<file path="config.mk">
export PLATFORM = ihp-sg13g2
export DESIGN_NAME = multicycle_control_gen
export DESIGN_NICKNAME = d
export VERILOG_FILES = /design/src/rtl/ctrl_pkg.sv /design/src/rtl/mem_wait_timer.sv /design/src/rtl/multicycle_control_gen.sv
export SDC_FILE = /design/constraint.sdc
export NUM_CORES = 1
export LEC_CHECK = 0
export BUFFER_PORTS_ARGS = -buffer_cell sg13g2_buf_2
export CAP_MARGIN = 20
export CELL_PAD_IN_SITES_DETAIL_PLACEMENT = 0
export CELL_PAD_IN_SITES_GLOBAL_PLACEMENT = 1
export CORE_UTILIZATION = 31
export CTS_BUF_LIST = sg13g2_buf_16
export CTS_CLUSTER_SIZE = 7
export DETAILED_ROUTE_END_ITERATION = 12
export PLACE_DENSITY_LB_ADDON = 0.08
export SYNTH_ARGS = -nofsm -noshare
export SYNTH_HDL_FRONTEND = slang
export SYNTH_SLANG_ARGS = --single-unit
</file>
<file path="constraint.sdc">
create_clock -name clock -period 0.9 [get_ports clock]
set_input_delay 0.18 -clock clock [delete_from_list [all_inputs] [get_ports clock]]
set_output_delay 0.18 -clock clock [all_outputs]
set_load 0.01 [all_outputs]
</file>
<file path="src/rtl/ctrl_pkg.sv">
// Shared definitions for the multicycle RV32I control slice: FSM state
// encoding, opcode constants, datapath mux encodings, the control strobe
// bundle and the opcode dispatch helper.
package ctrl_pkg;

    localparam int WAIT_CNT_W = 4;

    typedef enum logic [4:0] {
        S_FETCH      = 5'd0,
        S_FETCH_WAIT = 5'd1,
        S_DECODE     = 5'd2,
        S_EX_R       = 5'd3,
        S_EX_I       = 5'd4,
        S_EX_LUI     = 5'd5,
        S_EX_AUIPC   = 5'd6,
        S_ALU_WB     = 5'd7,
        S_MEM_ADDR   = 5'd8,
        S_MEM_ACCESS = 5'd9,
        S_LOAD_WB    = 5'd10,
        S_BRANCH     = 5'd11,
        S_JAL        = 5'd12,
        S_JALR       = 5'd13,
        S_TRAP       = 5'd14
    } state_t;

    localparam logic [6:0] OP_R      = 7'b0110011;
    localparam logic [6:0] OP_I      = 7'b0010011;
    localparam logic [6:0] OP_LOAD   = 7'b0000011;
    localparam logic [6:0] OP_STORE  = 7'b0100011;
    localparam logic [6:0] OP_BRANCH = 7'b1100011;
    localparam logic [6:0] OP_JAL    = 7'b1101111;
    localparam logic [6:0] OP_JALR   = 7'b1100111;
    localparam logic [6:0] OP_LUI    = 7'b0110111;
    localparam logic [6:0] OP_AUIPC  = 7'b0010111;

    localparam logic [1:0] ALUOP_ADD    = 2'b00;
    localparam logic [1:0] ALUOP_BRANCH = 2'b01;
    localparam logic [1:0] ALUOP_RTYPE  = 2'b10;
    localparam logic [1:0] ALUOP_ITYPE  = 2'b11;

    localparam logic [1:0] SRCA_RS1   = 2'b00;
    localparam logic [1:0] SRCA_OLDPC = 2'b01;
    localparam logic [1:0] SRCA_ZERO  = 2'b10;

    localparam logic [1:0] PCSRC_PC4    = 2'b00;
    localparam logic [1:0] PCSRC_BRANCH = 2'b01;
    localparam logic [1:0] PCSRC_JAL    = 2'b10;
    localparam logic [1:0] PCSRC_JALR   = 2'b11;

    typedef struct packed {
        logic       mem_read;
        logic       mem_write;
        logic       ir_write;
        logic       pc_write;
        logic       pc_write_cond;
        logic       reg_write;
        logic       mem_to_reg;
        logic       ior_d;
        logic       alu_src_b;
        logic       jump;
        logic       jalr;
        logic [1:0] alu_src_a;
        logic [1:0] alu_op;
        logic [1:0] pc_source;
        logic       illegal_instr;
        logic       retire;
    } ctrl_t;

    // Map an opcode to the first execute-phase state; unknown opcodes trap.
    function automatic state_t decode_opcode(input logic [6:0] op);
        state_t s;
        case (op)
            OP_R:               s = S_EX_R;
            OP_I:               s = S_EX_I;
            OP_LOAD, OP_STORE:  s = S_MEM_ADDR;
            OP_BRANCH:          s = S_BRANCH;
            OP_JAL:             s = S_JAL;
            OP_JALR:            s = S_JALR;
            OP_LUI:             s = S_EX_LUI;
            OP_AUIPC:           s = S_EX_AUIPC;
            default:            s = S_TRAP;
        endcase
        return s;
    endfunction

endpackage

</file>
<file path="src/rtl/mem_wait_timer.sv">
// Memory wait-state timer. In counter mode the count is loaded with
// MEM_WAIT when a wait state is entered and counts down to zero, so the
// wait state lasts MEM_WAIT+1 cycles. In handshake mode done follows
// mem_ready directly.
module mem_wait_timer
    import ctrl_pkg::*;
#(
    parameter int MEM_WAIT      = 2,
    parameter int USE_MEM_READY = 0
) (
    input  logic clk,
    input  logic rst_n,
    input  logic load,
    input  logic active,
    input  logic mem_ready,
    output logic done
);

    logic [WAIT_CNT_W-1:0] cnt_q;
    logic [WAIT_CNT_W-1:0] cnt_d;

    // Load on wait-state entry, count down while waiting, hold at zero.
    always_comb begin
        cnt_d = cnt_q;
        if (load) begin
            cnt_d = WAIT_CNT_W'(MEM_WAIT);
        end else if (active && (cnt_q != '0)) begin
            cnt_d = cnt_q - WAIT_CNT_W'(1);
        end
    end

    // Counter register; reset abandons any access in progress.
    always_ff @(posedge clk or negedge rst_n) begin
        if (!rst_n) begin
            cnt_q <= '0;
        end else begin
            cnt_q <= cnt_d;
        end
    end

    // Mode mux: handshake takes mem_ready, counter mode ends at zero.
    always_comb begin
        done = (USE_MEM_READY != 0) ? mem_ready : (cnt_q == '0);
    end

endmodule

</file>
<file path="src/rtl/multicycle_control_gen.sv">
// Multicycle RV32I-subset control FSM with memory wait states, LUI/AUIPC,
// illegal-opcode trap and a one-cycle retire strobe.
// Optional build macro CTRL_INSTRET_EN adds a 32-bit retired-instruction
// counter on output instret.
module multicycle_control_gen
    import ctrl_pkg::*;
#(
    parameter int MEM_WAIT      = 2,
    parameter int USE_MEM_READY = 0
) (
    input  logic       clock,
    input  logic       reset,
    input  logic [6:0] opcode,
    input  logic [2:0] funct3,
    input  logic       zero_flag,
    input  logic       mem_ready,
    output logic [4:0] estadoAtual,
    output logic [4:0] proximoEstado,
    output logic       MemRead,
    output logic       MemWrite,
    output logic       IRWrite,
    output logic       PCWrite,
    output logic       PCWriteCond,
    output logic       RegWrite,
    output logic       MemtoReg,
    output logic       IorD,
    output logic       ALUSrcB,
    output logic       Jump,
    output logic       Jalr,
    output logic [1:0] ALUSrcA,
    output logic [1:0] ALUOp,
    output logic [1:0] PCSource,
    output logic       illegal_instr,
    output logic       retire
`ifdef CTRL_INSTRET_EN
    ,
    output logic [31:0] instret
`endif
);

    state_t state_q;
    state_t state_d;
    logic   done;
    logic   is_store;
    logic   timer_load;
    logic   timer_active;
    ctrl_t  ctl;
    ctrl_t  ctl_out;

    // funct3 goes to ALU control and zero_flag to branch gating in the
    // datapath; neither steers the sequencing here.
    logic unused_inputs;
    assign unused_inputs = ^{funct3, zero_flag};

    assign is_store     = (opcode == OP_STORE);
    assign timer_load   = (state_q == S_FETCH) || (state_q == S_MEM_ADDR);
    assign timer_active = (state_q == S_FETCH_WAIT) || (state_q == S_MEM_ACCESS);

    mem_wait_timer #(
        .MEM_WAIT      (MEM_WAIT),
        .USE_MEM_READY (USE_MEM_READY)
    ) u_mem_wait_timer (
        .clk       (clock),
        .rst_n     (reset),
        .load      (timer_load),
        .active    (timer_active),
        .mem_ready (mem_ready),
        .done      (done)
    );

    // Next-state logic.
    always_comb begin
        state_d = state_q;
        case (state_q)
            S_FETCH:      state_d = S_FETCH_WAIT;
            S_FETCH_WAIT: if (done) state_d = S_DECODE;
            S_DECODE:     state_d = decode_opcode(opcode);
            S_EX_R,
            S_EX_I,
            S_EX_LUI,
            S_EX_AUIPC:   state_d = S_ALU_WB;
            S_MEM_ADDR:   state_d = S_MEM_ACCESS;
            S_MEM_ACCESS: if (done) state_d = is_store ? S_FETCH : S_LOAD_WB;
            S_ALU_WB,
            S_LOAD_WB,
            S_BRANCH,
            S_JAL,
            S_JALR:       state_d = S_FETCH;
            S_TRAP:       state_d = S_TRAP;
            default:      state_d = S_FETCH;
        endcase
    end

    // State register; async reset returns to FETCH.
    always_ff @(posedge clock or negedge reset) begin
        if (!reset) begin
            state_q <= S_FETCH;
        end else begin
            state_q <= state_d;
        end
    end

    // Moore decode of strobes; wait-state exits additionally use done.
    always_comb begin
        ctl = '0;
        case (state_q)
            S_FETCH: begin
                ctl.mem_read = 1'b1;
            end
            S_FETCH_WAIT: begin
                ctl.mem_read  = 1'b1;
                ctl.ir_write  = done;
                ctl.pc_write  = done;
                ctl.pc_source = PCSRC_PC4;
            end
            S_EX_R: begin
                ctl.alu_src_a = SRCA_RS1;
                ctl.alu_op    = ALUOP_RTYPE;
            end
            S_EX_I: begin
                ctl.alu_src_a = SRCA_RS1;
                ctl.alu_src_b = 1'b1;
                ctl.alu_op    = ALUOP_ITYPE;
            end
            S_EX_LUI: begin
                ctl.alu_src_a = SRCA_ZERO;
                ctl.alu_src_b = 1'b1;
                ctl.alu_op    = ALUOP_ADD;
            end
            S_EX_AUIPC: begin
                ctl.alu_src_a = SRCA_OLDPC;
                ctl.alu_src_b = 1'b1;
                ctl.alu_op    = ALUOP_ADD;
            end
            S_ALU_WB: begin
                ctl.reg_write = 1'b1;
                ctl.retire    = 1'b1;
            end
            S_MEM_ADDR: begin
                ctl.alu_src_b = 1'b1;
                ctl.alu_op    = ALUOP_ADD;
            end
            S_MEM_ACCESS: begin
                ctl.ior_d     = 1'b1;
                ctl.mem_read  = !is_store;
                ctl.mem_write = is_store;
                ctl.retire    = is_store && done;
            end
            S_LOAD_WB: begin
                ctl.reg_write  = 1'b1;
                ctl.mem_to_reg = 1'b1;
                ctl.retire     = 1'b1;
            end
            S_BRANCH: begin
                ctl.alu_op        = ALUOP_BRANCH;
                ctl.pc_write_cond = 1'b1;
                ctl.pc_source     = PCSRC_BRANCH;
                ctl.retire        = 1'b1;
            end
            S_JAL: begin
                ctl.jump      = 1'b1;
                ctl.reg_write = 1'b1;
                ctl.pc_write  = 1'b1;
                ctl.pc_source = PCSRC_JAL;
                ctl.retire    = 1'b1;
            end
            S_JALR: begin
                ctl.jalr      = 1'b1;
                ctl.reg_write = 1'b1;
                ctl.alu_src_b = 1'b1;
                ctl.alu_op    = ALUOP_ADD;
                ctl.pc_write  = 1'b1;
                ctl.pc_source = PCSRC_JALR;
                ctl.retire    = 1'b1;
            end
            S_TRAP: begin
                ctl.illegal_instr = 1'b1;
            end
            default: begin
                ctl = '0;
            end
        endcase
    end

    // Everything is silenced while reset is held low.
    assign ctl_out = reset ? ctl : '0;

    assign estadoAtual   = state_q;
    assign proximoEstado = state_d;
    assign MemRead       = ctl_out.mem_read;
    assign MemWrite      = ctl_out.mem_write;
    assign IRWrite       = ctl_out.ir_write;
    assign PCWrite       = ctl_out.pc_write;
    assign PCWriteCond   = ctl_out.pc_write_cond;
    assign RegWrite      = ctl_out.reg_write;
    assign MemtoReg      = ctl_out.mem_to_reg;
    assign IorD          = ctl_out.ior_d;
    assign ALUSrcB       = ctl_out.alu_src_b;
    assign Jump          = ctl_out.jump;
    assign Jalr          = ctl_out.jalr;
    assign ALUSrcA       = ctl_out.alu_src_a;
    assign ALUOp         = ctl_out.alu_op;
    assign PCSource      = ctl_out.pc_source;
    assign illegal_instr = ctl_out.illegal_instr;
    assign retire        = ctl_out.retire;

`ifdef CTRL_INSTRET_EN
    logic [31:0] instret_q;
    logic [31:0] instret_d;

    // Count retired instructions; wraps naturally at 2^32.
    always_comb begin
        instret_d = instret_q;
        if (ctl_out.retire && (state_q != S_TRAP)) begin
            instret_d = instret_q + 32'd1;
        end
    end

    // Retired-instruction counter register.
    always_ff @(posedge clock or negedge reset) begin
        if (!reset) begin
            instret_q <= '0;
        end else begin
            instret_q <= instret_d;
        end
    end

    assign instret = instret_q;
`endif

endmodule

</file>
<file path="ihp-sg13g2_excerpts/config.mk">
# Some lines of ihp-sg13g2/config.mk
# The design's config.mk overrides what is set with ?=.
export DONT_USE_CELLS += \
sg13g2_lgcp_1 \
sg13g2_sighold \
sg13g2_slgcp_1 \
sg13g2_dfrbp_2
export MIN_ROUTING_LAYER    ?= Metal2
export MAX_ROUTING_LAYER    ?= Metal5
</file>
<file path="ihp-sg13g2_excerpts/tech.lef">
# Some lines of ihp-sg13g2/lef/sg13g2_tech.lef
LAYER Metal2
  TYPE ROUTING ;
  DIRECTION VERTICAL ;
  PITCH 0.48 ;
  WIDTH 0.20 ;
END Metal2
LAYER Metal3
  TYPE ROUTING ;
  DIRECTION HORIZONTAL ;
  PITCH 0.42 ;
  WIDTH 0.20 ;
END Metal3
LAYER Metal4
  TYPE ROUTING ;
  DIRECTION VERTICAL ;
  PITCH 0.48 ;
  WIDTH 0.20 ;
END Metal4
LAYER Metal5
  TYPE ROUTING ;
  DIRECTION HORIZONTAL ;
  PITCH 0.42 ;
  WIDTH 0.20 ;
END Metal5
# Some lines of ihp-sg13g2/lef/sg13g2_stdcell.lef
SITE CoreSite
  CLASS CORE ;
  SIZE 0.48 BY 3.78 ;
END CoreSite
</file>
<file path="ihp-sg13g2_excerpts/setRC.tcl">
# Some lines of ihp-sg13g2/setRC.tcl
# kohm/um and pF/um, for estimates until the routed wires are extracted.
set_layer_rc -layer Metal2 -resistance 2.53519E-03 -capacitance 1.69121E-04
set_layer_rc -layer Metal3 -resistance 1.54329E-03 -capacitance 1.82832E-04
set_layer_rc -layer Metal4 -resistance 6.31424E-04 -capacitance 1.66454E-04
set_layer_rc -layer Metal5 -resistance 6.84051E-04 -capacitance 8.57431E-05
set_wire_rc -signal -resistance 2.07259E-03 -capacitance 1.73072E-04
set_wire_rc -clock -resistance 2.48603E-03 -capacitance 1.44812E-04
</file>
<file path="ihp-sg13g2_excerpts/cells.lib">
/* An excerpt, not the whole library; the values are those that the flow read. It holds, for a
   selection of cell families, the type with the most total area after synthesis of run 1. Some
   cells of the worst setup path after synthesis of run 1 are included. Delay tables are given for
   some arcs of that path, cut to the rows and columns near its slews and loads. Of an arc's
   conditions, only those that set its delay on the path are kept. Everything else is left out. */
/* ihp-sg13g2/lib/sg13g2_stdcell_typ_1p20V_25C.lib */
library (sg13g2_stdcell_typ_1p20V_25C) {
  delay_model : table_lookup;
  capacitive_load_unit (1,pf);
  leakage_power_unit : "1pW";
  time_unit : "1ns";
  voltage_unit : "1V";
  nom_temperature : 25;
  nom_voltage : 1.2;
  operating_conditions (sg13g2_stdcell_typ_1p20V_25C) {
    process : 1;
    temperature : 25;
    voltage : 1.2;
  }
  lu_table_template (TIMING_DELAY_7x7ds1) {
    variable_1 : input_net_transition;
    variable_2 : total_output_net_capacitance;
  }
  cell (sg13g2_a221oi_1) {
    area : 14.5152;
    pin (Y) {
      direction : "output";
      function : "!((A1*A2)+(B1*B2)+C1)";
      timing () {
        related_pin : "B2";
        timing_sense : negative_unate;
        timing_type : combinational;
        when : "(A1 * !A2 * B1 * !C1)";
        cell_rise (TIMING_DELAY_7x7ds1) {
          index_1 ("0.0186, 0.0966");
          index_2 ("0.001, 0.0234");
          values ( \
            "0.107336, 0.3069", \
            "0.136267, 0.33759" \
          );
        }
      }
    }
    pin (A1) {
      direction : "input";
      capacitance : 0.00296655;
      rise_capacitance : 0.00294125;
      fall_capacitance : 0.00299185;
    }
    pin (A2) {
      direction : "input";
      capacitance : 0.00300247;
      rise_capacitance : 0.00305076;
      fall_capacitance : 0.00295419;
    }
    pin (B1) {
      direction : "input";
      capacitance : 0.00292453;
      rise_capacitance : 0.00291621;
      fall_capacitance : 0.00293285;
    }
    pin (B2) {
      direction : "input";
      capacitance : 0.00302059;
      rise_capacitance : 0.00308525;
      fall_capacitance : 0.00295594;
    }
    pin (C1) {
      direction : "input";
      capacitance : 0.0028559;
      rise_capacitance : 0.00293337;
      fall_capacitance : 0.00277843;
    }
  }
  cell (sg13g2_dfrbpq_1) {
    area : 48.9888;
    cell_leakage_power : 510.516;
    pin (Q) {
      direction : "output";
      function : "IQ";
    }
    pin (CLK) {
      direction : "input";
      capacitance : 0.00276968;
      rise_capacitance : 0.00296935;
      fall_capacitance : 0.00253673;
    }
    pin (D) {
      direction : "input";
      capacitance : 0.00141962;
      rise_capacitance : 0.00140953;
      fall_capacitance : 0.00142972;
    }
    pin (RESET_B) {
      direction : "input";
      capacitance : 0.00508666;
      rise_capacitance : 0.00509659;
      fall_capacitance : 0.00507838;
    }
    ff (IQ,IQN) {
      clear : "RESET_B'";
      clocked_on : "CLK";
      next_state : "D";
    }
  }
  cell (sg13g2_nand2_1) {
    area : 7.2576;
    cell_leakage_power : 81.2456;
    pin (Y) {
      direction : "output";
      function : "!(A*B)";
    }
    pin (A) {
      direction : "input";
      capacitance : 0.00288593;
      rise_capacitance : 0.00292764;
      fall_capacitance : 0.00284422;
    }
    pin (B) {
      direction : "input";
      capacitance : 0.00297812;
      rise_capacitance : 0.00309603;
      fall_capacitance : 0.0028602;
    }
  }
  cell (sg13g2_nand3_1) {
    area : 9.072;
    pin (Y) {
      direction : "output";
      function : "!(A*B*C)";
      timing () {
        related_pin : "C";
        timing_sense : negative_unate;
        timing_type : combinational;
        cell_fall (TIMING_DELAY_7x7ds1) {
          index_1 ("0.0966, 0.174, 0.3294");
          index_2 ("0.001, 0.0234");
          values ( \
            "0.0828929, 0.223763", \
            "0.099889, 0.250183", \
            "0.123249, 0.295429" \
          );
        }
      }
    }
    pin (A) {
      direction : "input";
      capacitance : 0.00287977;
      rise_capacitance : 0.00291574;
      fall_capacitance : 0.0028438;
    }
    pin (B) {
      direction : "input";
      capacitance : 0.00300949;
      rise_capacitance : 0.00311491;
      fall_capacitance : 0.00290407;
    }
    pin (C) {
      direction : "input";
      capacitance : 0.00297917;
      rise_capacitance : 0.00310025;
      fall_capacitance : 0.00285809;
    }
  }
  cell (sg13g2_nor2_1) {
    area : 7.2576;
    cell_leakage_power : 82.9235;
    pin (Y) {
      direction : "output";
      function : "!(A+B)";
    }
    pin (A) {
      direction : "input";
      capacitance : 0.00304068;
      rise_capacitance : 0.00301218;
      fall_capacitance : 0.00306918;
    }
    pin (B) {
      direction : "input";
      capacitance : 0.00291906;
      rise_capacitance : 0.00299277;
      fall_capacitance : 0.00284534;
    }
  }
  cell (sg13g2_nor4_2) {
    area : 21.7728;
    pin (Y) {
      direction : "output";
      function : "!(A+B+C+D)";
      timing () {
        related_pin : "C";
        timing_sense : negative_unate;
        timing_type : combinational;
        cell_rise (TIMING_DELAY_7x7ds1) {
          index_1 ("0.0186, 0.0966");
          index_2 ("0.001, 0.0468, 0.078");
          values ( \
            "0.0914896, 0.366506, 0.550948", \
            "0.115165, 0.392629, 0.577629" \
          );
        }
      }
    }
    pin (A) {
      direction : "input";
      capacitance : 0.00575888;
      rise_capacitance : 0.00569235;
      fall_capacitance : 0.0058254;
    }
    pin (B) {
      direction : "input";
      capacitance : 0.00571716;
      rise_capacitance : 0.00569981;
      fall_capacitance : 0.0057345;
    }
    pin (C) {
      direction : "input";
      capacitance : 0.00567206;
      rise_capacitance : 0.00570015;
      fall_capacitance : 0.00564397;
    }
    pin (D) {
      direction : "input";
      capacitance : 0.00553397;
      rise_capacitance : 0.00571868;
      fall_capacitance : 0.00534926;
    }
  }
  cell (sg13g2_or3_1) {
    area : 12.7008;
    pin (X) {
      direction : "output";
      function : "(A+B+C)";
      timing () {
        related_pin : "A";
        timing_sense : positive_unate;
        timing_type : combinational;
        cell_fall (TIMING_DELAY_7x7ds1) {
          index_1 ("0.0186, 0.0966");
          index_2 ("0.001, 0.0234, 0.039");
          values ( \
            "0.132965, 0.207909, 0.245782", \
            "0.159973, 0.235072, 0.273302" \
          );
        }
      }
    }
    pin (A) {
      direction : "input";
      capacitance : 0.00259423;
      rise_capacitance : 0.00260481;
      fall_capacitance : 0.00258366;
    }
    pin (B) {
      direction : "input";
      capacitance : 0.00252763;
      rise_capacitance : 0.00256438;
      fall_capacitance : 0.00249088;
    }
    pin (C) {
      direction : "input";
      capacitance : 0.00240308;
      rise_capacitance : 0.00249939;
      fall_capacitance : 0.00230678;
    }
  }
}
</file>
* After elaboration in Yosys (flattened, before gate mapping) *
Index checks and enable logic that the tools add are counted.

word-level totals
  bits in registers = 9
  input port bits = 14
  output and inout port bits = 29

cells by class
  add/sub/neg operators = 1
  equality and inequality tests = 23
  muxes and demuxes = 24
  reduce and logical (&&, ||, !) cells = 16

operators with widths
  kind                   number
  $eq A5 B4 Y1 const B   7
  $pmux W5 S7            1
  $pmux W4 S8            1
  $eq A7 B6 Y1 const B   3
  $eq A7 B7 Y1 const B   3
  $eq A5 B3 Y1 const B   4
  $mux W19               1
  $eq A7 B5 Y1 const B   2
  $mux W4                3
  $pmux W2 S3            2
  $eq A5 B2 Y1 const B   2
  $mux W1                10
  $mux W5                2
  $reduce_or A5 Y1       2
  $reduce_or A4 Y1       2
  $eq A7 B2 Y1 const B   1
  $pmux W1 S2            3
  $reduce_or A2 Y1       3
  $eq A5 B1 Y1 const B   1
  $logic_not A5 Y1       1
  $logic_not A4 Y1       1
  $pmux W2 S2            1
  $reduce_bool A4 Y1     1
  $sub A4 B1 Y4 const B  1
  4 further kinds        6

* Depth between registers and ports, before layout *
Gate-level depths: netlist of run 1.

  depth after elaboration = 5
  gate-level depth with buffers = 5
  depth with buffers taken out = 4

* Cells and area by module *
A second synthesis of run 1 with hierarchy kept.

unflattened totals
  cell total of the unflattened synthesis = 123
  area total of the unflattened synthesis = 1496.8 µm²

by module, submodules not included
  module                  instances  cells each  area each (µm²)  sequential area each (µm²)
  multicycle_control_gen  1          103         1128.4           196.0
  mem_wait_timer          1          20          368.3            196.0

* Least setup slack after synthesis of run 1 *
Ideal clock, no wire load.

  path type = input port to output port
  start point = input port opcode[3]
  end point = output port retire
  arrival time = 0.828 ns
  path slack = -0.108 ns
  stages = 4
  buffers on the path = 0
  cells stage by stage = or3_1 > nor4_2 > nand3_1 > a221oi_1

on the way
  longest elaborated chain between the ends = 4

ends and longest elaborated chain
  what                 RTL line                       RTL
  from (decl)          multicycle_control_gen.sv:13   input logic [6:0] opcode,
  $eq A7 B6 Y1         multicycle_control_gen.sv:55   assign is_store = (opcode == OP_STORE);
  $logic_and A1 B1 Y1  multicycle_control_gen.sv:147  ctl.retire = is_store && done;
  $pmux W1 S2          multicycle_control_gen.sv:106  case (state_q)
  $mux W19             multicycle_control_gen.sv:186  assign ctl_out = reset ? ctl : '0;
  to (decl)            multicycle_control_gen.sv:34   output logic retire

No other way between the ends.

* Worst setup path after layout of run 1 *
  start point = input port opcode[3]
  end point = output port proximoEstado[1]

on the way
  longest elaborated chain between the ends = 4
  elaborated cells between the ends (all ways) = 14
  those cells by class = 9 x eq/ne; 4 x mux; 1 x reduce/logical

ends and longest elaborated chain
  what                                          RTL line                                      RTL
  $eq A7 B6 Y1 or $eq A7 B2 Y1 (tied branches)  ctrl_pkg.sv:72, multicycle_control_gen.sv:55
  $reduce_or A2 Y1 or $mux W4 (tied branches)   ctrl_pkg.sv:72, multicycle_control_gen.sv:83
  $pmux W4 S8 or $mux W5 (tied branches)        ctrl_pkg.sv:72, multicycle_control_gen.sv:83
  $pmux W5 S7 (*)                               multicycle_control_gen.sv:74                  case (state_q)
  to (decl)                                     multicycle_control_gen.sv:18                  output logic [4:0] proximoEstado,

Every way passes the cells marked *; elsewhere a longest branch is shown, timed or not.

* The excerpt's cells in the synthesized netlist of run 1 *
cells by type
  cell              number  total area (µm²)
  dfrbpq_1          8       391.9
  nor2_1            20      145.2
  nand2_1           14      101.6
  a221oi_1          5       72.6
  nor4_2            3       65.3
  or3_1             2       25.4
  nand3_1           2       18.1
  other types (21)  74      680.3
  all cells         128     1500.4

* Slew, load and delay along the worst setup path after synthesis of run 1 *
Ideal clock, no wire load.

launch
  path type = input port to output port
  input arrival = 0.1800 ns

arc by arc
  cell      pins   transitions  input slew (ns)  output load (pF)  cell delay (ns)  arrival at the output (ns)
  or3_1     A->X   fall->fall   0.0000           0.0056            0.1420           0.3220
  nor4_2    C->Y   fall->rise   0.0420           0.0152            0.1843           0.5064
  nand3_1   C->Y   rise->fall   0.1888           0.0030            0.1154           0.6218
  a221oi_1  B2->Y  fall->rise   0.0676           0.0100            0.2062           0.8280

at the end point
  arrival time = 0.8280 ns
  required time = 0.7200 ns
  path slack = -0.1080 ns

==> impl_metrics.py, run 1 <==
metrics = {
    "outcome": {
        "status": "finished, violations left",
        "violations": "setup timing",
    },
    "floorplanning": {
        "ios": 43,
        "nWellTaps": 0,
        "fp.dieH_um": 105,
        "num_rows": 18,
        "die_x_um": 105,
        "die_area_um2": 10900,
        "initial_core_util": 0.319,
        "core_area_um2": 4700,
    },
    "finish": {
        "syn_to_final_growth_pct": 90.2,
        "final_area_um2": 2850,
        "register_area_um2": 405,
        "drive_gt1_frac": 0.408,
        "multi_input_area_um2": 1110,
        "diodes": 0,
        "design.final.nets": 256,
        "fillers": 261,
    },
    "synth": {
        "ys_seq_elements": 8,
        "syn_area_per_cell_um2": 11.7,
        "syn-cell-area_um2": 1500,
        "yosys_warnings": 1,
        "synth_comb_area_leader": "simple AND/OR/NAND/NOR gates",
        "synth-xor-area-share": 0.00967,
        "synthSimpleGateAreaFrac": 0.467,
        "synth_cells": 128,
        "yosysSeqAreaShare": 0.261,
        "synth_mux_area_frac": 0.0121,
        "synth_cell_types": 28,
        "synth_compound_area_frac": 0.180,
    },
    "routing": {
        "wirelength_mm": 5.11,
        "wire_per_inst_um": 21.3,
        "drt_first_pass_iters": 4,
        "first_iter_violations": 34,
        "avgViaCountPerCell": 5.24,
        "ant_nets": 0,
        "drcViolationCount": 0,
        "num_vias": 1258,
    },
    "critical_path": {
        "critPathMaxStageDelay_ns": 0.17,
        "worstPathArrival_ns": 0.99,
        "path_class": "in -> out",
        "path_cells": "buf_16, or3_1, nor4_2, buf_2, nor4_2, or4_1, buf_2",
        "slowest_stage": "nor4_2",
        "cp-end-kind": "output port",
        "cp_top_family": "simple AND/OR/NAND/NOR gates",
        "start_kind": "input pin",
        "critPathMaxFanout": 3,
        "timing.critical_path.buf_inv": 3,
        "cp.required_ns": 0.72,
    },
    "job": {
        "maxCapViolCount": 0,
    },
    "grt": {
        "grt_max_degree": 9,
        "gr-max-usage-layer": "Metal2",
        "track_usage": 0.0637,
        "grt.overflow.total": 0,
        "grt_pass1_vias": 1355,
        "grt_pass1_wl_mm": 7.92,
        "antenna_found_initial": 0,
        "use_metal2": 0.154,
        "metal4_usage": 0,
        "grt_use_metal3": 0.107,
    },
    "clock_network": {
        "cts-root-buf": "buf_16",
        "cts_hold_buf": 0,
        "clock_path_buffers": 2,
        "clock_sinks": 8,
        "cts_buffers": 3,
        "path_clk_slew_ns": 0.02,
        "clk_latency_ns": 0.12,
        "cts_tree": "done",
        "h-tree-depth": 1,
    },
    "timing": {
        "skew_ns": 0.000491,
        "whs_ns": 0.306,
        "max_freq_ghz": 0.851,
        "drv_slew": 0,
        "layout_worst_path_cycle_share": 1.31,
        "grt_setup_unrepaired": "yes",
        "relSlewSlack": 0.921,
        "final-setup-viol-count": 25,
        "finalHoldViolCount": 0,
        "period_minus_slack_ns": 1.17,
        "drv_fanout": 0,
        "worst_slack_ns": -0.275,
        "final.setup.tns_ns": -3.82,
        "tightestPinTransition_ns": 0.199,
    },
    "power": {
        "power.share.switching": 0.366,
        "power_mw": 3.68,
        "power_frac_comb": 0.607,
        "cellInternalPower_mw": 2.34,
        "vdd_ir_drop_max_uv": 11200,
        "seq_power_share": 0.223,
        "p_sw_mw": 1.35,
        "power.leakage_nw": 140,
        "clkPwrFrac": 0.170,
        "p_per_area_nw_per_um2": 1290,
    },
    "min_path": {
        "hold_path_class": "reg -> reg",
    },
    "placement": {
        "gp_congestion": 0.544,
        "place_area_um2": 2300,
        "post-place-ws_ns": -0.312,
        "dp_hpwl_mm": 3.96,
        "port_buffers": 35,
    },
}
-- cell families (layout without fill, tap and decap cells) --
kind of cell,after synthesis,count (layout)
AOI/OAI and AO/OA,26,26
xor gates and xnor gates,1,1
buffers and inverters,15,126
DFF,8,8
muxes,1,1
other,1,2
and+or+nand+nor,76,76
-- per-layer routing --
metal   vias up  wire length [um]
Metal1      667                 -
Metal2      566              2620
Metal3       25              2350
Metal4        0               136
Metal5        -                 0
-- per-stage QoR --
| stage | utilization | instances |
|---|---|---|
| after floorplan | - | 129 |
| after global placement | 0.489 | 224 |
| after detailed placement | 0.489 | 224 |
| after CTS | 0.569 | 234 |
| after global routing | 0.607 | 240 |
| final | 0.607 | 240 |
-- cells in the mapped netlist, drive strengths merged --
master / n / area (um2)
a21o: 1 / 12.7
a21oi: 9 / 81.6
a22oi: 2 / 21.7
and3: 1 / 12.7
o21ai: 9 / 81.6
tielo: 1 / 7.26
nor4: 4 / 76.2
nor2b: 4 / 36.3
nand2: 15 / 112
or2: 6 / 54.4
or3: 2 / 25.4
xnor2: 1 / 14.5
inv: 9 / 49.0
nand2b: 9 / 81.6
and2: 4 / 36.3
or4: 1 / 14.5
mux2: 1 / 18.1
nor2: 20 / 145
buf: 6 / 49.0
nand3: 2 / 18.1
nor3: 6 / 61.7
a221oi: 5 / 72.6
nand3b: 2 / 25.4
dfrbpq: 8 / 392
-- timing repair --
| item | in CTS | in global routing |
|---|---|---|
| setup endpoints to repair | 30 | 30 |
| setup buffers | 8 | 7 |
| pin swaps | 19 | 8 |
| gates resized for setup | 25 | 30 |
-- worst register-to-register path, stage by stage (launching register included) --
cell	delay (ns)
dfrbpq_2	0.19
nor4_2	0.21
a21oi_1	0.11
nor3_1	0.11
or4_1	0.13
buf_1	0.07
-- power groups by stage --
stage                     clock network [mW]  registers [mW]  logic (mW)
after CTS                              0.632           0.811        2.02
after floorplan                            0           0.794       0.958
after global placement                     0           0.784        1.78
after detailed placement                   0           0.788        1.80
final                                  0.625           0.821        2.24
after global routing                   0.649           0.837        2.45
-- state kept, by name, indices dropped and copies added (netlist names) --
signal and cells:
u_mem_wait_timer.cnt_q 4, estadoAtual 4
-- cells in the final DEF, fill, tap and decap left out, types with 3 or more instances in the layout --
master     n
inv_1      7
nor3_2     3
buf_1     57
nand2_1   10
nand2b_1   7
nor3_1     3
dfrbpq_2   7
buf_16     5
buf_8      9
a221oi_1   5
a21oi_1    7
or2_1      6
nor2_2    11
buf_2     46
nand2_2    5
nor4_2     4
and2_1     4
nor2_1     9
o21ai_1    9
-- final timing paths --
path                                                    endpoint                             startpoint  slack, ns  depth (start not counted)
max                                             proximoEstado[1]                              opcode[3]      -0.27                          7
min in group asynchronous               estadoAtual[0]$_DFF_PN0_                                  reset       0.41                          2
min reg2reg                u_mem_wait_timer.cnt_q[2]$_DFFE_PN0P_  u_mem_wait_timer.cnt_q[2]$_DFFE_PN0P_       0.31                          2
max reg2reg                             estadoAtual[1]$_DFF_PN0_  u_mem_wait_timer.cnt_q[2]$_DFFE_PN0P_      -0.03                          5
min                        u_mem_wait_timer.cnt_q[2]$_DFFE_PN0P_  u_mem_wait_timer.cnt_q[2]$_DFFE_PN0P_       0.31                          2
max in group asynchronous               estadoAtual[2]$_DFF_PN0_                                  reset       0.44                          2
-- layout make-up --
type / instances / area share
Inverter: 9 / 0.0184
Tie cell: 2 / 0.00509
Sequential cell: 8 / 0.142
Multi-Input combinational cell: 104 / 0.390
Clock buffer: 3 / 0.0477
Timing Repair Buffer: 114 / 0.397
No activity file was read; power rests on OpenSTA's default activity.
==> run 2: changes to the inputs <==
--- a/config.mk
+++ b/config.mk
@@ -9,7 +9,7 @@
 export CAP_MARGIN = 20
 export CELL_PAD_IN_SITES_DETAIL_PLACEMENT = 0
 export CELL_PAD_IN_SITES_GLOBAL_PLACEMENT = 1
-export CORE_UTILIZATION = 31
+export CORE_UTILIZATION = 34
 export CTS_BUF_LIST = sg13g2_buf_16
 export CTS_CLUSTER_SIZE = 7
 export DETAILED_ROUTE_END_ITERATION = 12
==> constraint.sdc (replaced) <==
create_clock -name clock -period 1.13 [get_ports clock]
set_input_delay 0.226 -clock clock [delete_from_list [all_inputs] [get_ports clock]]
set_output_delay 0.226 -clock clock [all_outputs]
set_load 0.01 [all_outputs]
==> run 2 against run 1 <==
  * The run still ends with setup timing unresolved
  * Global-route usage is 0.40 points lower
  * Largest power group unchanged
  * Clock skew hardly changed
  * Clock-buffer cell count stayed put
  * Largest cell class is now multi-input combinational cells
==> impl_metrics.py, run 2 (synthesis gave the netlist of run 1 again) <==
metrics = {
    "min_path": {
        "hold_path_class": "reg -> reg",
    },
    "timing": {
        "layout_worst_path_cycle_share": 1.14,
        "skew_ns": 0.000677,
        "tightestPinTransition_ns": 0.216,
        "final-setup-viol-count": 12,
        "grt_setup_unrepaired": "yes",
        "max_freq_ghz": 0.776,
        "finalHoldViolCount": 0,
        "drv_fanout": 0,
        "relSlewSlack": 0.914,
        "drv_slew": 0,
        "period_minus_slack_ns": 1.29,
        "final.setup.tns_ns": -0.978,
        "worst_slack_ns": -0.159,
    },
    "routing": {
        "drt_first_pass_iters": 4,
        "wl_metal3_mm": 1.43,
        "dr.max_layer_used": "Metal5",
        "wl_metal2_mm": 2.91,
        "wirelength_mm": 4.42,
        "drcViolationCount": 0,
        "first_iter_violations": 109,
        "avgViaCountPerCell": 5.27,
        "wl_metal4_um": 69,
        "num_vias": 1112,
        "ant_nets": 0,
        "wire_per_inst_um": 20.9,
    },
    "finish": {
        "design.final.nets": 227,
        "drive_gt1_frac": 0.351,
        "fillers": 265,
        "syn_to_final_growth_pct": 66.7,
        "final_common_cell": "buf_2",
        "register_area_um2": 401,
        "fin_cells": 211,
        "multi_input_area_um2": 1050,
        "final_cell_mix": "44 x buf_2, 34 x buf_1, 17 x nor2_1",
        "diodes": 0,
    },
    "clock_network": {
        "h-tree-depth": 1,
        "clk_latency_ns": 0.12,
        "cts_tree": "done",
        "path_clk_slew_ns": 0.02,
        "cts_buffers": 3,
        "clock_sinks": 8,
        "cts-root-buf": "buf_16",
        "clock_path_buffers": 2,
        "cts_hold_buf": 0,
    },
    "critical_path": {
        "critPathMaxFanout": 2,
        "path_class": "in -> out",
        "worstPathArrival_ns": 1.06,
        "cp_top_family": "compound AO/OA/AOI/OAI gates",
        "cp.required_ns": 0.90,
        "timing.critical_path.buf_inv": 3,
        "critPathMaxStageDelay_ns": 0.17,
        "slowest_stage": "a221oi_1",
        "path_cells": "buf_16, buf_8, nand3b_1, or3_1, a21o_1, a221oi_1, buf_2",
        "cp-end-kind": "output port",
        "start_kind": "input pin",
    },
    "floorplanning": {
        "die_area_um2": 10300,
        "fp.dieH_um": 101,
        "die_x_um": 101,
        "initial_core_util": 0.355,
        "core_area_um2": 4230,
        "num_rows": 17,
        "nWellTaps": 0,
        "ios": 43,
    },
    "power": {
        "vdd_ir_drop_max_uv": 10700,
        "clkPwrFrac": 0.184,
        "seq_power_share": 0.243,
        "p_sw_mw": 0.953,
        "power.leakage_nw": 122,
        "p_per_area_nw_per_um2": 1050,
        "power.share.switching": 0.364,
        "cellInternalPower_mw": 1.66,
        "power_frac_comb": 0.572,
    },
    "grt": {
        "track_usage": 0.0597,
        "grt.overflow.total": 0,
        "grt_pass1_vias": 1097,
        "antenna_found_initial": 0,
        "grt_max_degree": 9,
        "grt_pass1_wl_mm": 6.98,
    },
    "placement": {
        "dp_hpwl_mm": 3.47,
        "gp_congestion": 0.474,
        "port_buffers": 35,
        "dp.cells": 193,
    },
    "outcome": {
        "status": "finished, violations left",
        "violations": "setup timing",
    },
    "job": {
        "maxCapViolCount": 0,
    },
}
run 2: cell count changes in the layout (fill, tap and decap cells not counted), moves of 4 or more:
cell	before	now
buf_1	57	34
buf_8	9	5
nor2_1	9	17
nor2_2	11	3
run 2: through the flow:
stage               utilization  hold slack [ns]  worst slack, ns  total power, mW  area [um2]
floorplan                     -            0.284           0.0301             1.30        1510
global placement          0.490            0.308           -0.164             1.91        2070
detailed placement        0.490            0.312           -0.174             1.91        2070
CTS                       0.562            0.317           -0.168             2.51        2380
global route              0.592            0.328           -0.238             2.80        2500
finish                    0.592            0.310           -0.159             2.62        2500
run 2: path summary, 6_finish.rpt:
kind / start / slack, ns / depth (start not counted) / end
worst min register to register: u_mem_wait_timer.cnt_q[2]$_DFFE_PN0P_ / 0.31 / 2 / u_mem_wait_timer.cnt_q[2]$_DFFE_PN0P_
max in group asynchronous: reset / 0.54 / 2 / estadoAtual[0]$_DFF_PN0_
worst max-delay path: opcode[3] / -0.16 / 7 / proximoEstado[0]
worst min-delay path: u_mem_wait_timer.cnt_q[2]$_DFFE_PN0P_ / 0.31 / 2 / u_mem_wait_timer.cnt_q[2]$_DFFE_PN0P_
min in group asynchronous: reset / 0.57 / 2 / u_mem_wait_timer.cnt_q[0]$_DFFE_PN0P_
worst max register to register: estadoAtual[1]$_DFF_PN0_ / 0.12 / 5 / estadoAtual[2]$_DFF_PN0_
run 2: area by class of cell:
type	instances	area share
Clock buffer	3	0.0544
Sequential cell	8	0.160
Multi-Input combinational cell	104	0.418
Inverter	9	0.0203
Tie cell	2	0.00580
Timing Repair Buffer	85	0.342
run 2: power groups by stage:
| stage | logic, mW | registers [mW] | clock network, mW |
|---|---|---|---|
| 2_1_floorplan | 0.687 | 0.615 | 0 |
| 3_3_place_gp | 1.29 | 0.622 | 0 |
| 3_5_place_dp | 1.29 | 0.621 | 0 |
| 4_1_cts | 1.40 | 0.626 | 0.485 |
| 5_1_grt | 1.65 | 0.649 | 0.495 |
| 6_report | 1.50 | 0.637 | 0.482 |
run 2: tightest hold or removal path, cell delays in order, from the launching register on:
cell	delay, ns
dfrbpq_2	0.19
nand2_1	0.04
nand2_1	0.04
run 2: per-layer routing:
metal | GRT usage | up-vias
Metal5 | 0 | -
Metal1 | - | 605
Metal4 | 0 | 2
Metal3 | 0.0709 | 23
Metal2 | 0.184 | 482
run 2: repair_timing:
item                                    CTS  global route
setup buffers                             9             8
endpoints found under the setup margin   15            20
pin swaps                                16            10
resized for setup                        12            18
==> run 3: changes to the inputs <==
--- a/config.mk
+++ b/config.mk
@@ -9,7 +9,7 @@
 export CAP_MARGIN = 20
 export CELL_PAD_IN_SITES_DETAIL_PLACEMENT = 0
 export CELL_PAD_IN_SITES_GLOBAL_PLACEMENT = 1
-export CORE_UTILIZATION = 34
+export CORE_UTILIZATION = 37
 export CTS_BUF_LIST = sg13g2_buf_16
 export CTS_CLUSTER_SIZE = 7
 export DETAILED_ROUTE_END_ITERATION = 12
==> constraint.sdc (replaced) <==
create_clock -name clock -period 1.5 [get_ports clock]
set_input_delay 0.3 -clock clock [delete_from_list [all_inputs] [get_ports clock]]
set_output_delay 0.3 -clock clock [all_outputs]
set_load 0.01 [all_outputs]
==> run 3 against run 2 <==
  * The run now ends clean
  * Critical path depth unchanged
  * Via count down 7.4%
  * Register-to-register slack better by 0.37 ns
  * Die area down 5.3%
  * Largest cell class unchanged
==> impl_metrics.py, run 3 (synthesis gave the netlist of run 1 again) <==
metrics = {
    "routing": {
        "wl_metal3_mm": 1.97,
        "avgViaCountPerCell": 5.79,
        "first_iter_violations": 48,
        "drt_first_pass_iters": 4,
        "wl_metal2_mm": 1.92,
        "drcViolationCount": 0,
        "wl_metal4_um": 23,
        "ant_nets": 0,
        "wire_per_inst_um": 22.0,
        "wirelength_mm": 3.92,
        "num_vias": 1030,
    },
    "floorplanning": {
        "num_rows": 16,
        "die_area_um2": 9740,
        "ios": 43,
        "die_x_um": 98.7,
        "initial_core_util": 0.392,
        "fp.dieH_um": 98.7,
        "nWellTaps": 0,
        "core_area_um2": 3830,
    },
    "power": {
        "p_per_area_nw_per_um2": 810,
        "vdd_ir_drop_max_uv": 5930,
        "power.leakage_nw": 119,
    },
    "placement": {
        "place_area_um2": 1890,
        "dp_hpwl_mm": 3.26,
        "dp.cells": 173,
        "gp_congestion": 0.528,
        "port_buffers": 35,
    },
    "critical_path": {
        "cp.required_ns": 1.20,
        "worstPathArrival_ns": 1.14,
        "start_kind": "input pin",
        "cp_top_family": "simple AND/OR/NAND/NOR gates",
        "path_cells": "buf_2, or3_1, nor4_2, buf_2, nor4_1, or4_1, buf_2",
        "path_class": "in -> out",
        "crit_path_frequent_cell": "buf_2",
        "critPathMaxStageDelay_ns": 0.21,
        "timing.critical_path.buf_inv": 3,
        "slowest_stage": "or4_1",
        "critPathMaxFanout": 3,
        "cp-end-kind": "output port",
    },
    "finish": {
        "drive_gt1_frac": 0.264,
        "final_area_um2": 2080,
        "fillers": 249,
        "multi_input_area_um2": 1000,
        "diodes": 0,
        "syn_to_final_growth_pct": 38.5,
        "final_common_cell": "buf_2",
        "final_cell_mix": "36 x buf_2, 20 x nor2_1, 14 x nand2_1",
        "design.final.nets": 194,
        "register_area_um2": 392,
        "fin_cells": 178,
    },
    "grt": {
        "grt_pass1_wl_mm": 6.28,
        "track_usage": 0.0575,
        "grt.overflow.total": 0,
        "antenna_found_initial": 0,
        "grt_pass1_vias": 1031,
        "grt_max_degree": 9,
    },
    "min_path": {
        "hold_path_class": "reg -> reg",
    },
    "clock_network": {
        "clock_sinks": 8,
        "cts_tree": "done",
        "cts_hold_buf": 0,
        "cts-root-buf": "buf_16",
        "clk_latency_ns": 0.12,
        "h-tree-depth": 1,
        "clock_path_buffers": 2,
        "path_clk_slew_ns": 0.02,
        "cts_buffers": 3,
    },
    "timing": {
        "whs_ns": 0.314,
        "final-setup-viol-count": 0,
        "drv_fanout": 0,
        "tightestPinTransition_ns": 0.260,
        "period_minus_slack_ns": 1.44,
        "max_freq_ghz": 0.694,
        "layout_worst_path_cycle_share": 0.961,
        "skew_ns": 0.000269,
        "finalHoldViolCount": 0,
        "drv_slew": 0,
        "relSlewSlack": 0.896,
    },
    "outcome": {
        "status": "finished clean",
    },
    "job": {
        "maxCapViolCount": 0,
    },
}
run 3: cell types whose count changed in the layout (fill, tap and decap cells not counted), moves of 2 or more:
cell      change
nand2b_1      +2
nand2_1       +2
nor2_1        +3
buf_2         -8
buf_1        -21
dfrbpq_1      +5
nand2b_2      -2
buf_8         -3
nor2_2        -3
dfrbpq_2      -5
nand2_2       -2
buf_16        -2
run 3: metal layers:
metal | GRT usage | vias up | part of all wire
Metal5 | 0 | - | 0
Metal1 | - | 541 | -
Metal3 | 0.0993 | 12 | 0.50
Metal2 | 0.134 | 477 | 0.49
Metal4 | 0 | 0 | 0.0059
run 3: report_power, final:
part,internal (mW),total [mW],switching (mW)
registers,0.398,0.466,0.0682
logic,0.358,0.850,0.492
clock network,0.290,0.366,0.0757
total,1.05,1.68,0.636
run 3: worst register-to-register path, stage by stage, from the launching register on:
cell	delay, ns
dfrbpq_1	0.22
buf_1	0.14
nor2_1	0.13
o21ai_1	0.08
a221oi_1	0.18
or2_1	0.13
run 3: final timing paths:
path	from	end	slack, ns	cells after the start
max in group asynchronous	reset	u_mem_wait_timer.cnt_q[2]$_DFFE_PN0P_	0.83	2
worst max-delay path	opcode[2]	proximoEstado[1]	0.06	7
worst min register to register	u_mem_wait_timer.cnt_q[3]$_DFFE_PN0P_	u_mem_wait_timer.cnt_q[3]$_DFFE_PN0P_	0.31	1
worst min-delay path	u_mem_wait_timer.cnt_q[3]$_DFFE_PN0P_	u_mem_wait_timer.cnt_q[3]$_DFFE_PN0P_	0.31	1
min in group asynchronous	reset	u_mem_wait_timer.cnt_q[3]$_DFFE_PN0P_	0.42	1
worst max register to register	estadoAtual[3]$_DFF_PN0_	estadoAtual[3]$_DFF_PN0_	0.49	5
run 3: metrics by stage:
step	setup WS [ns]	utilization	TNS (ns)	power, mW
3_5_place_dp	0.0189	0.493	0	1.31
6_report	0.0587	0.542	0	1.68
2_1_floorplan	0.252	-	0	0.981
5_1_grt	-0.00484	0.542	-0.00826	1.81
3_3_place_gp	0.00794	0.493	0	1.31
4_1_cts	0.00739	0.528	0	1.69
run 3: cell type report:
| class | instances | area share |
|---|---|---|
| Timing Repair Buffer | 52 | 0.232 |
| Tie cell | 2 | 0.00699 |
| Multi-Input combinational cell | 104 | 0.483 |
| Sequential cell | 8 | 0.189 |
| Clock buffer | 3 | 0.0655 |
| Inverter | 9 | 0.0236 |
run 3: repair_timing:
item	CTS	global route
setup endpoints to repair	0	2
gates resized for setup	0	5
setup buffers	0	3
